File: src/rtl/full_adder_bist.sv
// On-chip exerciser for a 1-bit full adder: walks {a,b,cin} through 0..7,
// lets each vector settle, checks sum/carry and records errors and the first failing vector.
module full_adder_bist #(
    parameter int SETTLE_CYCLES = 2,
    parameter int ERR_W         = 4
) (
    input  logic             clk,
    input  logic             rst_n,
    input  logic             start,
    output logic             dut_a,
    output logic             dut_b,
    output logic             dut_cin,
    input  logic             dut_sum,
    input  logic             dut_carry_out,
    output logic             busy,
    output logic             done,
    output logic             pass,
    output logic [ERR_W-1:0] err_count,
    output logic             first_fail_valid,
    output logic [2:0]       first_fail_vec
);

    generate
        if (SETTLE_CYCLES < 1 || SETTLE_CYCLES > 15) begin : g_bad_settle
            $error("full_adder_bist: SETTLE_CYCLES must be in 1..15");
        end
    endgenerate

    localparam logic [3:0] SETTLE_LAST = 4'(SETTLE_CYCLES - 1);

    typedef enum logic [1:0] {IDLE, WAIT, CHECK, DONE} state_e;

    state_e           state_q, state_d;
    logic [2:0]       vec_q, vec_d;
    logic [3:0]       cnt_q, cnt_d;
    logic [ERR_W-1:0] err_q, err_d;
    logic             ffv_q, ffv_d;
    logic [2:0]       ffvec_q, ffvec_d;
    logic [2:0]       dut_q, dut_d;
    logic             busy_q, busy_d;
    logic             done_q, done_d;
    logic             pass_q, pass_d;

    logic exp_sum, exp_carry, mismatch, running;

    always_comb begin
        state_d   = state_q;
        vec_d     = vec_q;
        cnt_d     = cnt_q;
        err_d     = err_q;
        ffv_d     = ffv_q;
        ffvec_d   = ffvec_q;
        exp_sum   = ^vec_q;
        exp_carry = (vec_q[2] & vec_q[1]) | (vec_q[2] & vec_q[0]) | (vec_q[1] & vec_q[0]);
        mismatch  = (dut_sum != exp_sum) || (dut_carry_out != exp_carry);

        case (state_q)
            IDLE, DONE: begin
                if (start) begin
                    state_d = WAIT;
                    vec_d   = '0;
                    cnt_d   = '0;
                    err_d   = '0;
                    ffv_d   = 1'b0;
                    ffvec_d = '0;
                end
            end
            WAIT: begin
                if (cnt_q == SETTLE_LAST) begin
                    state_d = CHECK;
                    cnt_d   = '0;
                end else begin
                    cnt_d = cnt_q + 4'd1;
                end
            end
            CHECK: begin
                if (mismatch) begin
                    if (err_q != '1) err_d = err_q + 1'b1;
                    if (!ffv_q) begin
                        ffv_d   = 1'b1;
                        ffvec_d = vec_q;
                    end
                end
                if (vec_q == 3'd7) begin
                    state_d = DONE;
                end else begin
                    vec_d   = vec_q + 3'd1;
                    state_d = WAIT;
                end
            end
            default: state_d = IDLE;
        endcase

        // Outputs are registered from the next state so they line up with it.
        running = (state_d == WAIT) || (state_d == CHECK);
        busy_d  = running;
        done_d  = (state_d == DONE);
        dut_d   = running ? vec_d : 3'd0;
        if (state_d != DONE)      pass_d = 1'b0;
        else if (state_q == DONE) pass_d = pass_q;
        else                      pass_d = (err_d == '0);
    end

    always_ff @(posedge clk or negedge rst_n) begin
        if (!rst_n) begin
            state_q <= IDLE;
            vec_q   <= '0;
            cnt_q   <= '0;
            err_q   <= '0;
            ffv_q   <= 1'b0;
            ffvec_q <= '0;
            dut_q   <= '0;
            busy_q  <= 1'b0;
            done_q  <= 1'b0;
            pass_q  <= 1'b0;
        end else begin
            state_q <= state_d;
            vec_q   <= vec_d;
            cnt_q   <= cnt_d;
            err_q   <= err_d;
            ffv_q   <= ffv_d;
            ffvec_q <= ffvec_d;
            dut_q   <= dut_d;
            busy_q  <= busy_d;
            done_q  <= done_d;
            pass_q  <= pass_d;
        end
    end

    assign {dut_a, dut_b, dut_cin} = dut_q;
    assign busy             = busy_q;
    assign done             = done_q;
    assign pass             = pass_q;
    assign err_count        = err_q;
    assign first_fail_valid = ffv_q;
    assign first_fail_vec   = ffvec_q;

endmodule
File: config.mk
export PLATFORM = ihp-sg13g2
export DESIGN_NAME = full_adder_bist
export DESIGN_NICKNAME = d
export VERILOG_FILES = /design/src/rtl/full_adder_bist.sv
export SDC_FILE = /design/constraint.sdc
export NUM_CORES = 1
export LEC_CHECK = 0
export ABC_AREA = 1
export BUFFER_PORTS_ARGS = -buffer_cell sg13g2_buf_2
export CORE_MARGIN = 20
export CORE_UTILIZATION = 50
export CTS_BUF_LIST = sg13g2_buf_4 sg13g2_buf_8 sg13g2_buf_16
export CTS_CLUSTER_DIAMETER = 40
export DETAILED_ROUTE_END_ITERATION = 8
export PLACE_DENSITY = 0.78
export SLEW_MARGIN = 30
export SYNTH_ARGS = -nofsm -noshare
export SYNTH_HDL_FRONTEND = slang
export SYNTH_SLANG_ARGS = --single-unit
export TNS_END_PERCENT = 20
File: constraint.sdc
create_clock -name clk -period 3.3 [get_ports clk]
set_clock_uncertainty 0.1 [all_clocks]
set_input_delay 0.495 -clock clk [delete_from_list [all_inputs] [get_ports clk]]
set_output_delay 0.495 -clock clk [all_outputs]
set_load 0.01 [all_outputs]
== Word level (Yosys, flattened, before mapping) ==
Index checks and enable logic that the tools add are counted.
Widths: inputs -> output; s select.

* $add $sub $neg: 3
* Equal/unequal tests: 16
* Multiplexer cells: 24
* Bitwise operators: 5
* Reductions and logical operators: 11

{| class="wikitable"
|+ Operator list
! kind !! number
|-
| $mux 4 || 5
|-
| $mux 3 || 6
|-
| $pmux 4 s2 || 2
|-
| $pmux 3 s2 || 2
|-
| $ne 2x2->1 const B || 5
|-
| $add 4x1->4 const B || 2
|-
| $eq 2x2->1 const B || 4
|-
| $mux 2 || 3
|-
| $pmux 2 s3 || 1
|-
| $eq 2x1->1 const B || 2
|-
| $eq 4x1->1 const B || 1
|-
| $logic_not 4->1 || 1
|-
| $mux 1 || 4
|-
| $ne 4x4->1 const B || 1
|-
| $reduce_and 4->1 || 1
|-
| $reduce_bool 2->1 || 2
|-
| $add 3x1->3 const B || 1
|-
| $and 1x1->1 || 3
|-
| $eq 3x3->1 const B || 1
|-
| $reduce_and 3->1 || 1
|-
| $reduce_xor 3->1 || 1
|-
| $logic_not 2->1 || 1
|-
| $logic_or 1x1->1 || 2
|-
| $ne 1x1->1 || 2
|-
| other kinds (4) || 5
|}

* Register bits after elaboration: 23
* Input port bits: 5
* Output and inout bits: 14

== Logic depth before layout (Yosys ltp) ==
Gate-level depths: netlist of run 1.

* Depth after elaboration: 10
* Depth in mapped cells: 14

== Worst setup path after synthesis of run 1 ==
No wires, ideal clock.

* Path type: input port to flip-flop
* From: input port dut_sum
* To: register ffvec_q[0] (netlist: first_fail_vec[0])
* Arrival time: 1133 ps
* Required time: 3071 ps
* Path slack: 1938 ps
* Stages on the path: 9
* Buffers on the path: 0
* Cells stage by stage: xnor2_1 > xnor2_1 > nand2_2 > inv_2 > nand2_1 > nand2_2 > a21oi_2 > nand3_1 > o21ai_1

* Longest elaborated chain between the ends: 4

{| class="wikitable"
|+ RTL lines
! element !! RTL line !! text
|-
| start, declared || 13 || <nowiki>input logic dut_sum,</nowiki>
|-
| $ne 1x1->1 || 55 || <nowiki>mismatch = (dut_sum != exp_sum) || (dut_carry_out != exp_carry);</nowiki>
|-
| $logic_or 1x1->1 || 55 ||
|-
| $ne 2x2->1 (no source line) || - ||
|-
| $reduce_and 4->1 (no source line) || - ||
|-
| end signal, assigned || 122 || <nowiki>ffvec_q <= ffvec_d;</nowiki>
|-
| end, declared || 38 || <nowiki>logic [2:0] ffvec_q, ffvec_d;</nowiki>
|}

Every way passes these cells.
A chain may end at the register's enable or synchronous reset.

== Final worst setup path of run 1 ==
* From: input port dut_sum
* To: register ffvec_q[1] (netlist: first_fail_vec[1])

Same word-level chain as after synthesis.

==> out/qor.yml, run 1 <==
critPathKind: "in -> reg"
cp_max_fo: 6
diodes: 0
grt_setup_unrepaired: "no"
cts_setup_buffers: 0
grt_pass1_wl_um: 5970
leakage_nw: 102
min_period_ns: 1.35
die_area_sq_um: 11000
cts_hold_buf: 0
synth_area_leader_cell: "dfrbpq_1"
start_kind: "input port"
drive_above_1_share_pct: 24.0
finalSetupViolCount: 0
power_density_nw_per_um2: 334
grt_pass1_vias: 1010
reg2reg_from: "state_q[0]"
min_path_type: "reg -> reg"
synthTopCellsByArea: "dfrbpq_1 54%, nand2_1 10%, inv_1 5.4%, nor2_1 4.8%, o21ai_1 4.3%"
htree_levels: 2
grt_use_total_pct: 5.05
synthesis.nets: 147
coreArea_sq_um: 3890
start_util_pct: 54.1
outcome: "completed"
antenna_found_initial: 0
clk_path_buf_depth: 2
hp-start: "pass"
cap_violations: 0
clkTransAtPathRegs_ns: 0.04
wl_per_cell_um: 20.6
drt_iter0_drc: 91
dr.pass1.iters: 4
hold_viol_final: 0
max_freq_ghz: 0.743
max-slew-margin-rel_pct: 91.2
worstSkewPairLatency_ns: 0.19
synth_most_common_cell: "nand2_1"
syn_area_per_cell_sq_um: 14.8
port_buffers: 18
cts_tree: "built"
ys_warn_count: 1
drv_fanout: 0
required_ns: 3.26
postRouteWirelength_um: 3520
syn_area_sq_um: 2100
tap_cells: 0
worstPathArrival_ns: 1.30
cts-resized-gates: 0
fp.dieH_um: 105
ys_seq_area_share_pct: 53.6
finalNetCount: 177
via_per_inst: 5.74
syn_to_final_growth_pct: 13.2
tightest_slew_ns: 0.222
via_count: 982
synth_flop_cell: "dfrbpq_1"
final_max_slew_viol_count: 0
grt_overflow_total: 0
gp_congestion: 0.482
synth-seq-cells: 23
numCtsBuffers: 5
setup_tns_ns: 0
ir_worst_vdd_v: 0.00270
cts_root_buffer: "buf_4"
num_rows: 16
post-route-period-util_pct: 40.8
synthTopCellsByCount: "29 x nand2_1, 23 x dfrbpq_1, 21 x inv_1, 14 x nor2_1, 10 x o21ai_1"
end_kind: "flop"
ant_nets: 0
setup.worst_path.start: "dut_sum"
synth_top_area_share_pct: 53.6
die_w_um: 105
drcViolationCount: 0
holdWs_ns: 0.193
clock-sinks: 23
dp_hpwl_um: 2820
ios: 19
syn_inst: 142
grt_start_max_net_pins: 9
nFillCells: 226
synth.distinct_cells: 20
state kept, by name, indices dropped and copies added, names as in the netlist:
signal and flops:
first_fail_vec 3, pass 1, first_fail_valid 1, vec_q 3, cnt_q 4, done 1
busy 1, state_q 2, err_count 4, dut_q 3
cells in the final DEF (no fill, tap or decap):
cell,netlist,final
a21oi_1,8,8
a21oi_2,1,1
a221oi_1,1,1
and2_1,1,1
buf_1,0,5
buf_2,0,18
buf_4,0,5
dfrbpq_1,23,23
inv_1,21,22
inv_2,4,4
inv_4,2,2
nand2_1,29,29
nand2_2,7,7
nand2b_1,3,3
nand3_1,8,8
nand4_1,1,1
nor2_1,14,14
nor2_2,3,3
nor3_1,2,2
nor3_2,1,1
o21ai_1,10,10
xnor2_1,2,2
xor2_1,1,1
critical path, cell delays in order:
cell and delay [ns]:
buf_2 0.06, xnor2_1 0.09, xnor2_1 0.11, nand2_2 0.08
inv_2 0.04, nand2_1 0.06, nand2_2 0.08, a21oi_2 0.13
nand3_1 0.09, o21ai_1 0.06
path summary, 6_finish.rpt:
kind,endpoint,slack [ns],depth (start not counted)
min in group asynchronous,done,0.61,2
setup reg to reg,first_fail_vec[1],1.97,11
hold / removal,pass,0.19,2
max in group asynchronous,busy,2.20,3
hold reg to reg,pass,0.19,2
setup / recovery,first_fail_vec[1],1.95,10
report_power, final:
group | total (mW) | internal, mW | switching (mW)
logic | 0.193 | 0.0691 | 0.124
registers | 0.486 | 0.457 | 0.0289
clock network | 0.115 | 0.0567 | 0.0587
logic make-up (layout without fill, tap and decap cells):
kind of cell	after synthesis	count (layout)	share of synthesized area, %
simple gates	69	69	27.4
buf+inv	27	56	7.85
compound gates	20	20	9.15
xor+xnor	3	3	2.07
flops	23	23	53.6
layer usage:
layer	GRT usage [%]	share of wire (%)	wire, um	vias up
Metal5	0	0	0	-
Metal4	0	4.7	164	0
Metal3	8.34	44	1560	35
Metal2	12.4	51	1800	428
Metal1	-	-	-	519
layout make-up:
type | instances | area [sq um] | share of cell area (%)
Clock buffer | 5 | 72.6 | 3.05
Clock inverter | 1 | 5.44 | 0.229
Timing Repair Buffer | 23 | 200 | 8.38
Multi-Input combinational cell | 92 | 811 | 34.1
Sequential cell | 23 | 1130 | 47.3
Inverter | 27 | 165 | 6.94
per-stage QoR:
stage                     area, sq um  cells  total power, mW  setup WS (ns)  util, %
final                            2380    171            0.794           1.95     61.2
after global routing             2380    171            0.842           1.82     61.2
after CTS                        2380    171            0.799           1.96     61.2
after detailed placement         2300    165            0.684           1.76     59.2
after global placement           2300    165            0.672           1.79     59.2
after floorplan                  2100    142            0.621           1.94        -
Note: power is estimated with default switching activity, not from simulation.
==> run 2: changes to the inputs <==
Clock period 3.3 ns to 1.37 ns, I/O delays scaled along.
==> run 2 against run 1 <==
Clock power increased by 140%. Via count decreased by 1.0%. Setup slack got worse by 1.8 ns. Register-to-register slack got worse by 1.8 ns. Largest cell class unchanged. Largest power group unchanged.
==> out/qor.yml, run 2 (same netlist as run 1, synthesis figures left out) <==
outcome: "completed"
cts_hold_buf: 0
num_rows: 16
port_buffers: 18
multi_input_area_sq_um: 815
start_kind: "flop"
ant_nets: 0
dp_hpwl_um: 2710
drv_fanout: 0
drive_above_1_share_pct: 25.6
die_area_sq_um: 11000
tap_cells: 0
worstPathArrival_ns: 1.19
antenna_found_initial: 0
fp.dieH_um: 105
start_util_pct: 54.1
hold_viol_final: 0
grt_setup_unrepaired: "no"
max_freq_ghz: 0.812
grt_pass1_vias: 978
coreArea_sq_um: 3890
route.metal3.wl_um: 1530
layout_common_cells: "28 x nand2_1, 22 x inv_1, 20 x dfrbpq_1"
wl_metal2_um: 1870
critPathKind: "reg -> reg"
end_kind: "flop"
post-route-period-util_pct: 89.9
required_ns: 1.33
via_per_inst: 5.52
via_count: 972
post-route-util_pct: 62.4
min_path_type: "in -> reg"
dr.pass1.iters: 4
grt_pass1_wl_um: 5640
power_density_nw_per_um2: 796
ir_worst_vdd_v: 0.00937
postRouteWirelength_um: 3450
holdPathEnd: "state_q[0]"
cts_tree: "built"
die_w_um: 105
wl_metal4_um: 49
drt_iter0_drc: 76
rrSetupSlack_ns: 0.14
htree_levels: 2
reg2reg_from: "vec_q[1]"
seq_area_sq_um: 1130
setup_tns_ns: 0
grt_overflow_total: 0
cp_cell_sequence: "nand2_2 > nand2_2 > nand2_1 > nand2_1 > nand2_1 > nand2_2 > inv_2 > nand2_2 > nand2_2 > a21oi_2 > nand3_1 > o21ai_1"
ios: 19
post_dp_cell_area_sq_um: 2310
slowest_delay_ns: 0.21
min_period_ns: 1.23
final_max_slew_viol_count: 0
finalNetCount: 182
final_area_sq_um: 2430
tightest_slew_ns: 0.228
clk_path_buf_depth: 2
grt_use_total_pct: 4.73
r2r_end: "first_fail_vec[1]"
critPathTopFamily: "simple AND/OR/NAND/NOR gates"
max-slew-margin-rel_pct: 90.9
grt_start_max_net_pins: 9
clock-sinks: 23
crit_slowest_cell: "dfrbpq_2"
hp-start: "start"
leakage_nw: 102
clkTransAtPathRegs_ns: 0.04
nFillCells: 217
worstSkewPairLatency_ns: 0.19
drcViolationCount: 0
cts_root_buffer: "buf_4"
worstRegToRegCells: 12
layout_commonest_cell: "nand2_1"
critPathBufInv: 1
numCtsBuffers: 5
crit_top_cell: "nand2_2"
gp_congestion: 0.480
finalSetupViolCount: 0
min_path_cells: 3
wl_per_cell_um: 19.6
cp_max_fo: 6
diodes: 0
cap_violations: 0
syn_to_final_growth_pct: 15.4
run 2: cell types whose count changed in the layout (fill, tap and decap cells not counted), sizes merged:
| cell | delta |
|---|---|
| buf | +5 |
run 2: area by class of cell:
cell class,count,share of cell area (%)
clock inverter,1,0.224
clock buffer,5,2.99
inverter,27,6.81
sequential,23,46.7
multi-input combinational,92,33.6
timing repair buffer,28,9.72
run 2: power by group:
group / internal (mW) / switching (mW)
sequential: 1.10 / 0.0672
combinational: 0.177 / 0.305
clock: 0.137 / 0.143
total: 1.42 / 0.515
run 2: tightest hold or removal path: cells and delay by family:
kind	cells	cell delay, ns
buf+inv	1	0.07
simple gates	2	0.10
run 2: repair_timing:
item,4_1_cts,5_1_grt
gates resized for setup,0,4
setup buffers,0,4
endpoints found under the hold margin,0,0
setup endpoints to repair,0,4
run 2: worst max-delay path by stage:
| stage | endpoint | from | depth (start not counted) |
|---|---|---|---|
| global placement | first_fail_vec[2] | vec_q[0] | 12 |
| CTS | first_fail_vec[1] | vec_q[0] | 12 |
| detailed placement | first_fail_vec[1] | vec_q[0] | 12 |
| finish | first_fail_vec[1] | vec_q[1] | 12 |
| global route | first_fail_vec[1] | vec_q[1] | 12 |
| floorplan | first_fail_vec[0] | vec_q[0] | 12 |
run 2: through the flow:
stage	hold slack, ns	worst slack, ns	cells	power [mW]
6_report	0.146	0.139	176	1.93
5_1_grt	0.172	0.0285	176	2.04
4_1_cts	0.145	0.0544	172	1.92
3_5_place_dp	0.192	0.0694	166	1.64
3_3_place_gp	0.182	0.0866	166	1.62
2_1_floorplan	0.195	0.239	142	1.50
run 2: metal layers:
layer | GRT usage [%] | vias to the layer above | share of wire, %
Metal1 | - | 530 | -
Metal2 | 12.2 | 427 | 54
Metal3 | 7.37 | 15 | 44
Metal5 | 0 | - | 0
Metal4 | 0 | 0 | 1.4
